**config.mk**
```make
export PLATFORM = asap7
export DESIGN_NAME = color_freq_sampler
export DESIGN_NICKNAME = d
export VERILOG_FILES = /design/src/rtl/color_freq_sampler.sv
export SDC_FILE = /design/constraint.sdc
export NUM_CORES = 1
export LEC_CHECK = 0
export BUFFER_PORTS_ARGS = -buffer_cell BUFx4_ASAP7_75t_R
export CORE_MARGIN = 1
export CORE_UTILIZATION = 60
export CORNER = BC
export CTS_CLUSTER_DIAMETER = 40
export CTS_CLUSTER_SIZE = 12
export DETAILED_ROUTE_END_ITERATION = 8
export PLACE_DENSITY = 0.84
export REMOVE_ABC_BUFFERS = 1
export SLEW_MARGIN = 10
export SYNTH_ARGS = -nofsm -noshare
export SYNTH_HDL_FRONTEND = slang
export SYNTH_SLANG_ARGS = --single-unit
export TNS_END_PERCENT = 5
```
**constraint.sdc**
```tcl
# times in ps, capacitances in fF
create_clock -name clk -period 570 [get_ports clk]
set_clock_uncertainty 20 [all_clocks]
set_input_delay 28.5 -clock clk [delete_from_list [all_inputs] [get_ports clk]]
set_output_delay 28.5 -clock clk [all_outputs]
set_load 2 [all_outputs]
```
**src/rtl/color_freq_sampler.sv**
```systemverilog
// color_freq_sampler
//
// Purpose: steps a TCS3200-style light-to-frequency sensor through its red,
// green and blue filters. For each filter it waits a settle time and then
// counts rising edges of the sensor output over a fixed gate window. After
// the blue window it publishes all three counts and a dominant-colour code.
//
// Ports:
//   clk         system clock, rising edge
//   rst         synchronous, active-high reset
//   en          run enable; frames repeat back-to-back while high
//   sensor_out  sensor frequency output, asynchronous to clk
//   s2, s3      filter select to sensor: red 00, green 11, blue 01
//   red_cnt     last published red count
//   green_cnt   last published green count
//   blue_cnt    last published blue count
//   color       00 none/ambiguous, 01 red, 10 green, 11 blue
//   valid       one-cycle pulse when a new frame is published
//   busy        high while a frame is in progress
module color_freq_sampler #(
  parameter int unsigned GATE_CYCLES   = 1_000_000,
  parameter int unsigned SETTLE_CYCLES = 10_000,
  parameter int unsigned CNT_W         = 16,
  parameter int unsigned MIN_COUNT     = 50
) (
  input  logic             clk,
  input  logic             rst,
  input  logic             en,
  input  logic             sensor_out,
  output logic             s2,
  output logic             s3,
  output logic [CNT_W-1:0] red_cnt,
  output logic [CNT_W-1:0] green_cnt,
  output logic [CNT_W-1:0] blue_cnt,
  output logic [1:0]       color,
  output logic             valid,
  output logic             busy
);

  typedef enum logic [1:0] {
    ST_IDLE     = 2'd0,
    ST_SETTLE   = 2'd1,
    ST_GATE     = 2'd2,
    ST_CLASSIFY = 2'd3
  } state_e;

  typedef enum logic [1:0] {
    CH_R = 2'd0,
    CH_G = 2'd1,
    CH_B = 2'd2
  } chan_e;

  localparam logic [CNT_W-1:0] CNT_MAX = {CNT_W{1'b1}};
  localparam logic [CNT_W-1:0] MIN_CNT = CNT_W'(MIN_COUNT);
  localparam logic [31:0]      SETTLE_LAST = SETTLE_CYCLES - 32'd1;
  localparam logic [31:0]      GATE_LAST   = GATE_CYCLES - 32'd1;

  // Winner must beat both other channels strictly and reach the threshold,
  // so any tie for first place yields "none".
  function automatic logic [1:0] pick_color(input logic [CNT_W-1:0] r,
                                            input logic [CNT_W-1:0] g,
                                            input logic [CNT_W-1:0] b);
    logic [1:0] c;
    c = 2'b00;
    if ((r > g) && (r > b) && (r >= MIN_CNT)) begin
      c = 2'b01;
    end else if ((g > r) && (g > b) && (g >= MIN_CNT)) begin
      c = 2'b10;
    end else if ((b > r) && (b > g) && (b >= MIN_CNT)) begin
      c = 2'b11;
    end else begin
      c = 2'b00;
    end
    return c;
  endfunction

  // Filter pin encoding for a channel; clear (10) is never produced.
  function automatic logic [1:0] filt_of(input chan_e ch);
    logic [1:0] f;
    case (ch)
      CH_R:    f = 2'b00;
      CH_G:    f = 2'b11;
      CH_B:    f = 2'b01;
      default: f = 2'b00;
    endcase
    return f;
  endfunction

  state_e           state_q, state_d;
  chan_e            ch_q, ch_d;
  logic [31:0]      cyc_q, cyc_d;
  logic [CNT_W-1:0] edge_cnt_q, edge_cnt_d;
  logic [CNT_W-1:0] shad_r_q, shad_r_d;
  logic [CNT_W-1:0] shad_g_q, shad_g_d;
  logic [CNT_W-1:0] red_q, red_d;
  logic [CNT_W-1:0] green_q, green_d;
  logic [CNT_W-1:0] blue_q, blue_d;
  logic [1:0]       color_q, color_d;
  logic             valid_q, valid_d;
  logic             busy_q, busy_d;
  logic [1:0]       filt_q, filt_d;
  logic             sync1_q, sync2_q, sync3_q;
  logic             edge_s;
  logic [CNT_W-1:0] edge_inc_s;

  // Two-flop synchroniser plus a third copy for rising-edge detection.
  always_ff @(posedge clk) begin
    if (rst) begin
      sync1_q <= 1'b0;
      sync2_q <= 1'b0;
      sync3_q <= 1'b0;
    end else begin
      sync1_q <= sensor_out;
      sync2_q <= sync1_q;
      sync3_q <= sync2_q;
    end
  end

  assign edge_s = sync2_q & ~sync3_q;

  // Saturating increment of the edge counter.
  always_comb begin
    edge_inc_s = edge_cnt_q;
    if (edge_s && (edge_cnt_q != CNT_MAX)) begin
      edge_inc_s = edge_cnt_q + CNT_W'(1);
    end else begin
      edge_inc_s = edge_cnt_q;
    end
  end

  // Next-state logic for the frame sequencer and the published outputs.
  always_comb begin
    state_d    = state_q;
    ch_d       = ch_q;
    cyc_d      = cyc_q;
    edge_cnt_d = edge_cnt_q;
    shad_r_d   = shad_r_q;
    shad_g_d   = shad_g_q;
    red_d      = red_q;
    green_d    = green_q;
    blue_d     = blue_q;
    color_d    = color_q;
    valid_d    = 1'b0;

    case (state_q)
      ST_IDLE: begin
        if (en) begin
          state_d    = ST_SETTLE;
          ch_d       = CH_R;
          cyc_d      = 32'd0;
          edge_cnt_d = {CNT_W{1'b0}};
        end else begin
          state_d = ST_IDLE;
        end
      end

      ST_SETTLE: begin
        edge_cnt_d = {CNT_W{1'b0}};
        if (!en) begin
          state_d = ST_IDLE;
        end else if (cyc_q == SETTLE_LAST) begin
          state_d = ST_GATE;
          cyc_d   = 32'd0;
        end else begin
          cyc_d = cyc_q + 32'd1;
        end
      end

      ST_GATE: begin
        if (!en) begin
          // Abort: partial shadow counts are simply never published.
          state_d = ST_IDLE;
        end else if (cyc_q == GATE_LAST) begin
          // An edge seen in this final gate cycle is still included.
          cyc_d      = 32'd0;
          edge_cnt_d = {CNT_W{1'b0}};
          case (ch_q)
            CH_R: begin
              shad_r_d = edge_inc_s;
              ch_d     = CH_G;
              state_d  = ST_SETTLE;
            end
            CH_G: begin
              shad_g_d = edge_inc_s;
              ch_d     = CH_B;
              state_d  = ST_SETTLE;
            end
            default: begin
              // Publish now so the new values and valid appear together
              // during the CLASSIFY cycle.
              state_d = ST_CLASSIFY;
              red_d   = shad_r_q;
              green_d = shad_g_q;
              blue_d  = edge_inc_s;
              color_d = pick_color(shad_r_q, shad_g_q, edge_inc_s);
              valid_d = 1'b1;
            end
          endcase
        end else begin
          edge_cnt_d = edge_inc_s;
          cyc_d      = cyc_q + 32'd1;
        end
      end

      ST_CLASSIFY: begin
        if (en) begin
          state_d    = ST_SETTLE;
          ch_d       = CH_R;
          cyc_d      = 32'd0;
          edge_cnt_d = {CNT_W{1'b0}};
        end else begin
          state_d = ST_IDLE;
        end
      end

      default: begin
        state_d = ST_IDLE;
      end
    endcase
  end

  // Filter pins and busy follow the state being entered, so a channel change
  // and its filter change land on the same clock edge.
  always_comb begin
    filt_d = 2'b00;
    busy_d = 1'b0;
    if (state_d == ST_IDLE) begin
      filt_d = 2'b00;
      busy_d = 1'b0;
    end else begin
      filt_d = filt_of(ch_d);
      busy_d = 1'b1;
    end
  end

  // State and output registers.
  always_ff @(posedge clk) begin
    if (rst) begin
      state_q    <= ST_IDLE;
      ch_q       <= CH_R;
      cyc_q      <= 32'd0;
      edge_cnt_q <= {CNT_W{1'b0}};
      shad_r_q   <= {CNT_W{1'b0}};
      shad_g_q   <= {CNT_W{1'b0}};
      red_q      <= {CNT_W{1'b0}};
      green_q    <= {CNT_W{1'b0}};
      blue_q     <= {CNT_W{1'b0}};
      color_q    <= 2'b00;
      valid_q    <= 1'b0;
      busy_q     <= 1'b0;
      filt_q     <= 2'b00;
    end else begin
      state_q    <= state_d;
      ch_q       <= ch_d;
      cyc_q      <= cyc_d;
      edge_cnt_q <= edge_cnt_d;
      shad_r_q   <= shad_r_d;
      shad_g_q   <= shad_g_d;
      red_q      <= red_d;
      green_q    <= green_d;
      blue_q     <= blue_d;
      color_q    <= color_d;
      valid_q    <= valid_d;
      busy_q     <= busy_d;
      filt_q     <= filt_d;
    end
  end

  assign s2        = filt_q[1];
  assign s3        = filt_q[0];
  assign red_cnt   = red_q;
  assign green_cnt = green_q;
  assign blue_cnt  = blue_q;
  assign color     = color_q;
  assign valid     = valid_q;
  assign busy      = busy_q;

endmodule

```
==> results.json, run 1 <==
{
  "area_growth_syn_to_layout_pct": 6.77,
  "cts_buffers": 17,
  "cts_num_sinks": 141,
  "syn_avg_cell_area_um2": 0.125,
  "cts-root-buf": "BUFx4",
  "finalCritPeriodShare": 0.707,
  "placed_cells": 1065,
  "wl_mm": 2.25,
  "n_fill_cell": 1023,
  "end_kind": "flop",
  "p_leak_nw": 94.4,
  "cp_top_family": "simple AND/OR/NAND/NOR gates",
  "vias": 8566,
  "clk-insertion-delay-late_ps": 65,
  "die_w_um": 16.3,
  "path_max_fanout": 10,
  "dp_hpwl_mm": 1.61,
  "io_buffers": 57,
  "grt_max_degree": 98,
  "synth_area_leaders": "DFFHQNx1 33%, OA211x2 6.3%, NAND2x1 5.5%",
  "drv_slew": 0,
  "synthDistinctLibCells": 48,
  "power_uw": 768,
  "cts_tree": "built",
  "crit_type": "reg -> reg",
  "postCtsSetupBuffers": 0,
  "synth_xor_xnor_area_share": 0.0705,
  "initial_utilization": 0.615,
  "final-hold-violation-count": 0,
  "synthSimpleGateAreaFrac": 0.281,
  "fin_area_um2": 131,
  "wire_per_inst_um": 2.03,
  "cts_max_level": 4,
  "crit_arrival_ps": 444,
  "grt_pass1_wl_mm": 3.57,
  "critPathMostFrequentCell": "OR4x1",
  "num_antenna_cells": 0,
  "peakVddDrop_mv": 2.12,
  "path_cells": "OR4x1, OR4x1, AND3x1, OR2x2, AO222x2, OR4x1, OR5x1, OA211x2, AOI211x1, NOR2x1",
  "synth.cell_area_um2": 123,
  "drtIter0Drc": 185,
  "ctsResizeCount": 0,
  "viasPerCell": 7.74,
  "yosys.area.top_type": "DFFHQNx1",
  "die_y_um": 16.3,
  "post-route-min-period_ps": 403,
  "synth-adder-area-share": 0.00320,
  "final_common_cell": "DFFHQNx1",
  "grt.overflow.total": 0,
  "p_per_area_nw_per_um2": 5850,
  "rsz0062_at_grt": "false",
  "cts_buffer_depth": 2,
  "max_freq_mhz": 2480,
  "drc": 0,
  "slew_headroom": 0.0788,
  "rows": 52,
  "drv_cap": 0,
  "grt_pass1_vias": 7569,
  "setup_violations": 0,
  "layout.cells.non_filler": 1107,
  "yosys_warnings": 1,
  "cp_slowest_cell": "DFFHQNx1",
  "synth_top_area_frac": 0.334,
  "m2_length_um": 829,
  "placed_area_um2": 125,
  "startpoint_type": "flop",
  "fin_nets": 995,
  "wl_m4_um": 215,
  "ant_nets": 0,
  "clkTransAtPathRegs_ps": 12,
  "drtPass1Iterations": 4,
  "layout_common_cells": "141 x DFFHQNx1, 110 x INVx1, 78 x NAND2x1",
  "timing.hold.worst.class": "in -> reg",
  "path_buf_inv": 0,
  "required_ps": 610,
  "synthCells": 983,
  "setup_tns_ps": 0,
  "grt.total_usage": 0.102,
  "die_area_um2": 266,
  "core_area_um2": 200,
  "synth_compound_area_frac": 0.217,
  "io_pins": 58,
  "wl_m3_mm": 1.15,
  "layout-drive-gt1-share": 0.372,
  "gp_congestion": 0.561,
  "max_slew.worst_pin.slew_ps": 295,
  "slowest_delay_ps": 58,
  "synth_comb_area_leader": "simple AND/OR/NAND/NOR gates",
  "synth-seq-cells": 141,
  "outcome": "finished, final reports clean",
  "synth.yosys.seq_area_share": 0.334
}
[worst register-to-register path, stage by stage (launching register included)]
cell and delay (ps):
DFFHQNx1 58, OR4x1 55, OR4x1 54, AND3x1 38, OR2x2 32, AO222x2 32
OR4x1 30, OR5x1 28, OA211x2 26, AOI211x1 13, NOR2x1 14
[cell type report]
class / count / area (um^2) / area share
tap: 104 / 3.03 / 0.0231
inverter: 112 / 4.93 / 0.0375
timing repair buffer: 70 / 6.79 / 0.0517
clock buffer: 23 / 4.42 / 0.0336
multi-input combinational: 649 / 70.4 / 0.536
clock inverter: 8 / 0.656 / 0.00500
sequential: 141 / 41.1 / 0.313
[kinds of logic after synthesis]
family / Yosys count
adders and majority gates: 3
AOI/OAI and AO/OA: 218
and+or+nand+nor: 374
DFF: 141
xor gates and xnor gates: 54
buffers and inverters: 193
[layer usage]
layer | global-route usage | up-vias | part of all wire
M1 | - | 3388 | -
M2 | 0.226 | 4654 | 0.37
M3 | 0.214 | 462 | 0.51
M4 | 0.0313 | 62 | 0.096
M5 | 0.0215 | 0 | 0.022
M6 | 0 | 0 | 0
M7 | 0 | - | 0
[state kept, by name, indices dropped and copies added (netlist names)]
signal,count
shad_r_q,16
busy,1
filt_q,2
valid,1
ch_q,2
sync3_q,1
blue_cnt,16
sync1_q,1
red_cnt,16
shad_g_q,16
edge_cnt_q,16
sync2_q,1
color,2
green_cnt,16
state_q,2
cyc_q,32
[synth_stat cells, drive strengths merged]
cell type,instances
OR5,11
OR2,25
NOR2,60
XOR2,13
OA21,25
AO22,5
NOR3,4
INV,112
AND5,10
NAND2,78
AO221,8
AND3,37
DFFHQN,141
MAJ,3
AO21,41
OAI21,17
OA222,1
AO31,1
AO211,3
OR3,34
AOI22,9
AND2,72
OR4,24
XNOR2,41
BUF,81
OA33,2
OA31,5
AOI221,5
NAND3,1
OAI22,11
AO222,1
AO33,5
AOI211,4
AOI21,6
AND4,18
OA211,66
AO32,3
[final timing paths]
check                                   start       end  slack [ps]  cells after the start
worst min register to register        sync1_q   sync2_q          25                      2
worst max register to register  edge_cnt_q[0]  color[1]         167                     10
worst max-delay path            edge_cnt_q[0]  color[1]         167                     10
worst min-delay path                      rst  color[0]           8                      6
[repair_timing]
| item | in CTS | in global routing |
|---|---|---|
| hold endpoints to repair | 16 | 0 |
| hold buffers | 11 | 0 |
| endpoints found under the setup margin | 0 | 0 |
[power by group]
group | switching (mW) | internal [mW]
clock network | 0.155 | 0.222
logic | 0.0105 | 0.00490
registers | 0.00115 | 0.374
total | 0.166 | 0.601
[stage by stage]
step / utilization / setup slack (ps) / hold slack (ps)
detailed placement: 0.627 / 166 / 14.8
CTS: 0.656 / 171 / 8.21
global placement: 0.627 / 172 / 13.9
finish: 0.656 / 167 / 8.48
global route: 0.656 / 158 / 6.73
floorplan: - / 167 / 3.71
Note: power is estimated with default switching activity, not from simulation.
==> run 2, diff against run 1 <==
- ABC_AREA: not set -> 1
- CORE_UTILIZATION: 60 -> 56
- PLACE_DENSITY: 0.84 -> 0.82
- clock period: 570 -> 345 ps (I/O delays scaled with it)
==> run 2 against run 1 <==
Area after synthesis up 5.4%. Combinational power rose to 3.1 times the previous value. Hold slack got worse by 4.1 ps. Utilization shrank 2.3 points. Critical path type unchanged. Final area increased by 11%.
==> results.json, run 2 <==
{
  "wire_per_inst_um": 1.94,
  "synth_top_area_frac": 0.317,
  "startpoint_type": "flop",
  "outcome": "finished, final reports clean",
  "drtPass1Iterations": 4,
  "swShare": 0.212,
  "synth_area_leaders": "DFFHQNx1 32%, OA21x2 12%, NOR2x1 7.4%",
  "fin_nets": 1192,
  "r2r_slack_ps": 9,
  "cp_top_family": "simple AND/OR/NAND/NOR gates",
  "io_pins": 58,
  "timing.hold.ws_ps": 4.35,
  "placed_area_um2": 138,
  "p_per_area_nw_per_um2": 9330,
  "synthCells": 1111,
  "p_leak_nw": 106,
  "synth_comb_area_leader": "simple AND/OR/NAND/NOR gates",
  "max_flop_register": "cyc_q",
  "yosys.area.top_type": "DFFHQNx1",
  "max_slew.worst_pin.slew_ps": 112,
  "synthSimpleGateAreaFrac": 0.290,
  "peakVddDrop_mv": 3.62,
  "yosys_warnings": 1,
  "synth-adder-area-share": 0.00405,
  "synth_compound_area_frac": 0.257,
  "n_fill_cell": 1209,
  "finalCritPeriodShare": 0.974,
  "synthDistinctLibCells": 35,
  "timing.hold.worst.class": "in -> reg",
  "synth_common_cells": "185 x INVx1, 153 x OA21x2, 141 x DFFHQNx1, 110 x NOR2x1, 106 x NAND2x1",
  "min_path_cells": 5,
  "end_kind": "flop",
  "final-hold-violation-count": 0,
  "synth-seq-cells": 141,
  "setup_tns_ps": 0,
  "required_ps": 378,
  "die_w_um": 17.2,
  "drtIter0Drc": 169,
  "synth_xor_xnor_area_share": 0.0400,
  "layout.cells.non_filler": 1312,
  "rows": 56,
  "wl_mm": 2.54,
  "syn_avg_cell_area_um2": 0.117,
  "ant_nets": 0,
  "power.internal_mw": 1.07,
  "die_area_um2": 296,
  "max_freq_mhz": 2980,
  "grt.total_usage": 0.105,
  "layout-drive-gt1-share": 0.324,
  "grt_pass1_vias": 8521,
  "drv_cap": 0,
  "viasPerCell": 7.08,
  "area_growth_syn_to_layout_pct": 12.1,
  "synth.cell_area_um2": 130,
  "vias": 9287,
  "pwr-share-seq": 0.457,
  "cp_num_cells": 16,
  "final_common_cell": "INVx1",
  "dp_slack_ps": 7.38,
  "power_mw": 1.36,
  "slowest_delay_ps": 46,
  "worst-r2r-cell-count": 16,
  "cts-root-buf": "BUFx4",
  "clkTransAtPathRegs_ps": 12,
  "pwr-share-clk": 0.509,
  "grt_pass1_wl_mm": 4.11,
  "core_area_um2": 229,
  "cts_num_sinks": 141,
  "combPwrFrac": 0.035,
  "fin_util": 0.633,
  "clk-insertion-delay-late_ps": 63,
  "crit_type": "reg -> reg",
  "cts_tree": "built",
  "synth_ff_type": "DFFHQNx1",
  "grt_max_degree": 43,
  "placed_cells": 1266,
  "dp_hpwl_mm": 1.87,
  "path_cells": "NOR2x2, NAND2x2, NOR2x2, AOI21x1, BUFx4f, AOI21x1, NOR2x2, XOR2x2, NOR2x1, NAND2x1, INVx1, NAND2x1, NOR2x1, NOR2x1, NAND3x1, AOI21x1",
  "die_y_um": 17.2,
  "grt.overflow.total": 0,
  "p_sw_uw": 287,
  "io_buffers": 57,
  "slew_headroom": 0.650,
  "synth.yosys.seq_area_share": 0.317,
  "cp_slowest_cell": "DFFHQNx1",
  "async_reset_ff_frac": 0,
  "yosysMostFrequentCell": "INVx1",
  "drv_slew": 0,
  "path_max_fanout": 12,
  "layout_common_cells": "184 x INVx1, 153 x OA21x2, 140 x DFFHQNx1",
  "drc": 0,
  "post-route-min-period_ps": 336,
  "cts_buffer_depth": 2,
  "path_buf_inv": 2,
  "num_antenna_cells": 0,
  "fin_ws_ps": 9.10,
  "initial_utilization": 0.565,
  "cts_max_level": 4,
  "setup_violations": 0,
  "cts_buffers": 17,
  "fin_area_um2": 145,
  "gp_congestion": 0.614,
  "largest_reg_flops": 32,
  "crit_arrival_ps": 369
}
==> run 2: tightest hold or removal path: cells and delay by family <==
kind | cells | cell delay (ps)
simple gates | 1 | 11
buf+inv | 4 | 67
==> run 2: worst paths after layout <==
check | startpoint | end
hold reg to reg | sync2_q | sync3_q
hold / removal | rst | sync3_q
setup / recovery | edge_cnt_q[0] | color[0]
setup reg to reg | edge_cnt_q[0] | color[0]
==> run 2: routing by layer <==
layer  wire [um]  track usage  vias up
M5            54       0.0214        0
M1             -            -     3777
M4           206       0.0235       65
M6             0            0        0
M3          1300        0.221      460
M7             0            0        -
M2           978        0.241     4985
==> run 2: power by group through the flow <==
stage	logic [mW]	clock network, mW	registers (mW)
2_1_floorplan	0.0387	0	0.639
5_1_grt	0.0492	0.714	0.619
3_5_place_dp	0.0437	0	0.639
4_1_cts	0.0469	0.694	0.620
3_3_place_gp	0.0435	0	0.639
6_report	0.0473	0.690	0.619
==> run 2: area by class of cell <==
class	count	area, um^2	share of cell area
Clock inverter	5	0.452	0.00311
Sequential cell	141	41.1	0.283
Multi-Input combinational cell	736	76.9	0.529
Inverter	187	8.22	0.0566
Clock buffer	26	5.25	0.0361
Tap cell	112	3.27	0.0225
Timing Repair Buffer	105	10.1	0.0693
==> run 2: logic make-up after synthesis <==
| kind of cell | Yosys count |
|---|---|
| AND/OR/NAND/NOR | 393 |
| XOR/XNOR | 32 |
| flip-flops | 141 |
| AO/OA/AOI/OAI | 307 |
| buffers and inverters | 234 |
| adder cells (fa/ha/maj) | 4 |
==> run 2: repair_timing <==
action / in CTS / in global routing
hold buffers: 12 / 0
hold endpoints to repair: 38 / 0
setup buffers: 0 / 3
resized for setup: 0 / 6
endpoints found under the setup margin: 0 / 2
==> run 3, diff against run 2 <==
- SETUP_SLACK_MARGIN: not set -> 15.0
==> run 3 against run 2 <==
Sequential power is essentially flat. Highest routed layer unchanged. Largest power group unchanged. Clock power is essentially flat. Global-route usage grew 0.058 points. Setup slack gained 15 ps. Critical endpoint is now red_cnt[4]. Count of clock-buffer cells in the layout is the same. Routed wire length grew 3.4%. Combinational power grew 5.9%. First-iteration DRC count shrank 9.5%. Register-to-register slack gained 15 ps. Power grew 0.44%. Die area is the same.
==> results.json, run 3 (synthesis results as in run 2) <==
{
  "ant_nets": 0,
  "m2_length_um": 990,
  "largest_reg_flops": 32,
  "crit_type": "reg -> reg",
  "initial_utilization": 0.565,
  "vias": 9559,
  "pwr-share-seq": 0.455,
  "cts_num_sinks": 141,
  "placed_area_um2": 138,
  "core_area_um2": 229,
  "gp_congestion": 0.614,
  "cp_slowest_cell": "DFFHQNx1",
  "final-hold-violation-count": 0,
  "seq_area_um2": 41.1,
  "rsz0062_at_grt": "false",
  "finalCritPeriodShare": 0.930,
  "p_per_area_nw_per_um2": 9220,
  "path_cells": "NOR2x1, AND3x1, AND3x1, AND4x1, AND2x2, INVx1, OR4x1, BUFx3, AO21x1, AOI21x1",
  "timing.hold.worst.class": "in -> reg",
  "final_common_cell": "INVx1",
  "viasPerCell": 7.18,
  "multi_input_area_um2": 77.6,
  "max_flop_register": "cyc_q",
  "clkTransAtPathRegs_ps": 13,
  "fin_nets": 1211,
  "die_area_um2": 296,
  "slew_headroom": 0.654,
  "post-route-min-period_ps": 321,
  "cts_max_level": 4,
  "cts_buffer_depth": 2,
  "fin_area_um2": 148,
  "layout-drive-gt1-share": 0.344,
  "startpoint_type": "flop",
  "cts-root-buf": "BUFx4",
  "drv_cap": 0,
  "max_slew.worst_pin.slew_ps": 111,
  "cts_buffers": 17,
  "combPwrFrac": 0.037,
  "grt_pass1_wl_mm": 4.13,
  "drtIter0Drc": 153,
  "end_kind": "flop",
  "p_sw_uw": 291,
  "pwr-share-clk": 0.509,
  "setup_violations": 0,
  "grt_max_degree": 43,
  "required_ps": 374,
  "path_buf_inv": 2,
  "swShare": 0.213,
  "wl_m3_mm": 1.37,
  "power.internal_mw": 1.07,
  "die_y_um": 17.2,
  "io_buffers": 57,
  "drv_slew": 0,
  "clk-insertion-delay-late_ps": 63,
  "crit_arrival_ps": 350,
  "rows": 56,
  "max_freq_mhz": 3120,
  "outcome": "finished, final reports clean",
  "slowest_delay_ps": 44,
  "grt.total_usage": 0.105,
  "area_growth_syn_to_layout_pct": 14.0,
  "path_max_fanout": 33,
  "dp_hpwl_mm": 1.87,
  "die_w_um": 17.2,
  "drc": 0,
  "drtPass1Iterations": 4,
  "cp_top_family": "simple AND/OR/NAND/NOR gates",
  "wl_mm": 2.63,
  "wire_per_inst_um": 1.98,
  "wl_m4_um": 219,
  "io_pins": 58,
  "num_antenna_cells": 0,
  "peakVddDrop_mv": 3.60,
  "grt.overflow.total": 0,
  "setup_tns_ps": 0,
  "p_leak_nw": 109,
  "grt_pass1_vias": 8567,
  "layout_common_cells": "184 x INVx1, 153 x OA21x2, 140 x DFFHQNx1",
  "critPathMostFrequentCell": "AND3x1",
  "cts_tree": "built",
  "n_fill_cell": 1169
}
## run 3: worst min-delay path, stage by stage
cell    delay (ps)
BUFx2           10
BUFx2           11
BUFx4           18
BUFx2           28
NOR2x1          11
## run 3: repair_timing
action	CTS	global route
endpoints found under the setup margin	2	2
hold buffers	12	0
setup buffers	5	17
endpoints found under the hold margin	38	0
gates resized for setup	6	14
pin swaps	3	13
## run 3: worst paths after layout
path	endpoint	slack (ps)	start	cells after the start
worst max register to register	red_cnt[4]	24	cyc_q[0]	10
worst min-delay path	sync3_q	4	rst	5
worst max-delay path	red_cnt[4]	24	cyc_q[0]	10
worst min register to register	sync3_q	15	sync2_q	1
## run 3: cell type report
| type | count | area share |
|---|---|---|
| tap | 112 | 0.0221 |
| timing repair buffer | 124 | 0.0802 |
| inverter | 187 | 0.0557 |
| multi-input combinational | 736 | 0.525 |
| clock inverter | 5 | 0.00306 |
| sequential | 141 | 0.278 |
| clock buffer | 26 | 0.0355 |
## run 3: routing by layer
metal / track usage / up-vias / share of wire
M2: 0.243 / 5177 / 0.38
M6: 0 / 0 / 0
M4: 0.0235 / 63 / 0.083
M1: - / 3818 / -
M3: 0.223 / 501 / 0.52
M5: 0.0207 / 0 / 0.020
M7: 0 / - / 0
## run 3: per-stage QoR
step / hold WS, ps / std cells / power [mW] / worst slack (ps) / util
2_1_floorplan: -7.54 / 1064 / 0.678 / -51.5 / -
3_3_place_gp: 13.2 / 1266 / 0.683 / 12.4 / 0.602
3_5_place_dp: 13.7 / 1266 / 0.683 / 7.38 / 0.602
4_1_cts: 4.87 / 1314 / 1.36 / 15.8 / 0.634
5_1_grt: 6.13 / 1331 / 1.38 / 13.5 / 0.644
6_report: 3.51 / 1331 / 1.36 / 24.2 / 0.644
## run 3: power by group through the flow
| stage | logic [mW] | registers, mW | clock network [mW] |
|---|---|---|---|
| after detailed placement | 0.0437 | 0.639 | 0 |
| after floorplan | 0.0387 | 0.639 | 0 |
| after global placement | 0.0435 | 0.639 | 0 |
| final | 0.0501 | 0.619 | 0.693 |
| after CTS | 0.0471 | 0.620 | 0.694 |
| after global routing | 0.0520 | 0.619 | 0.714 |
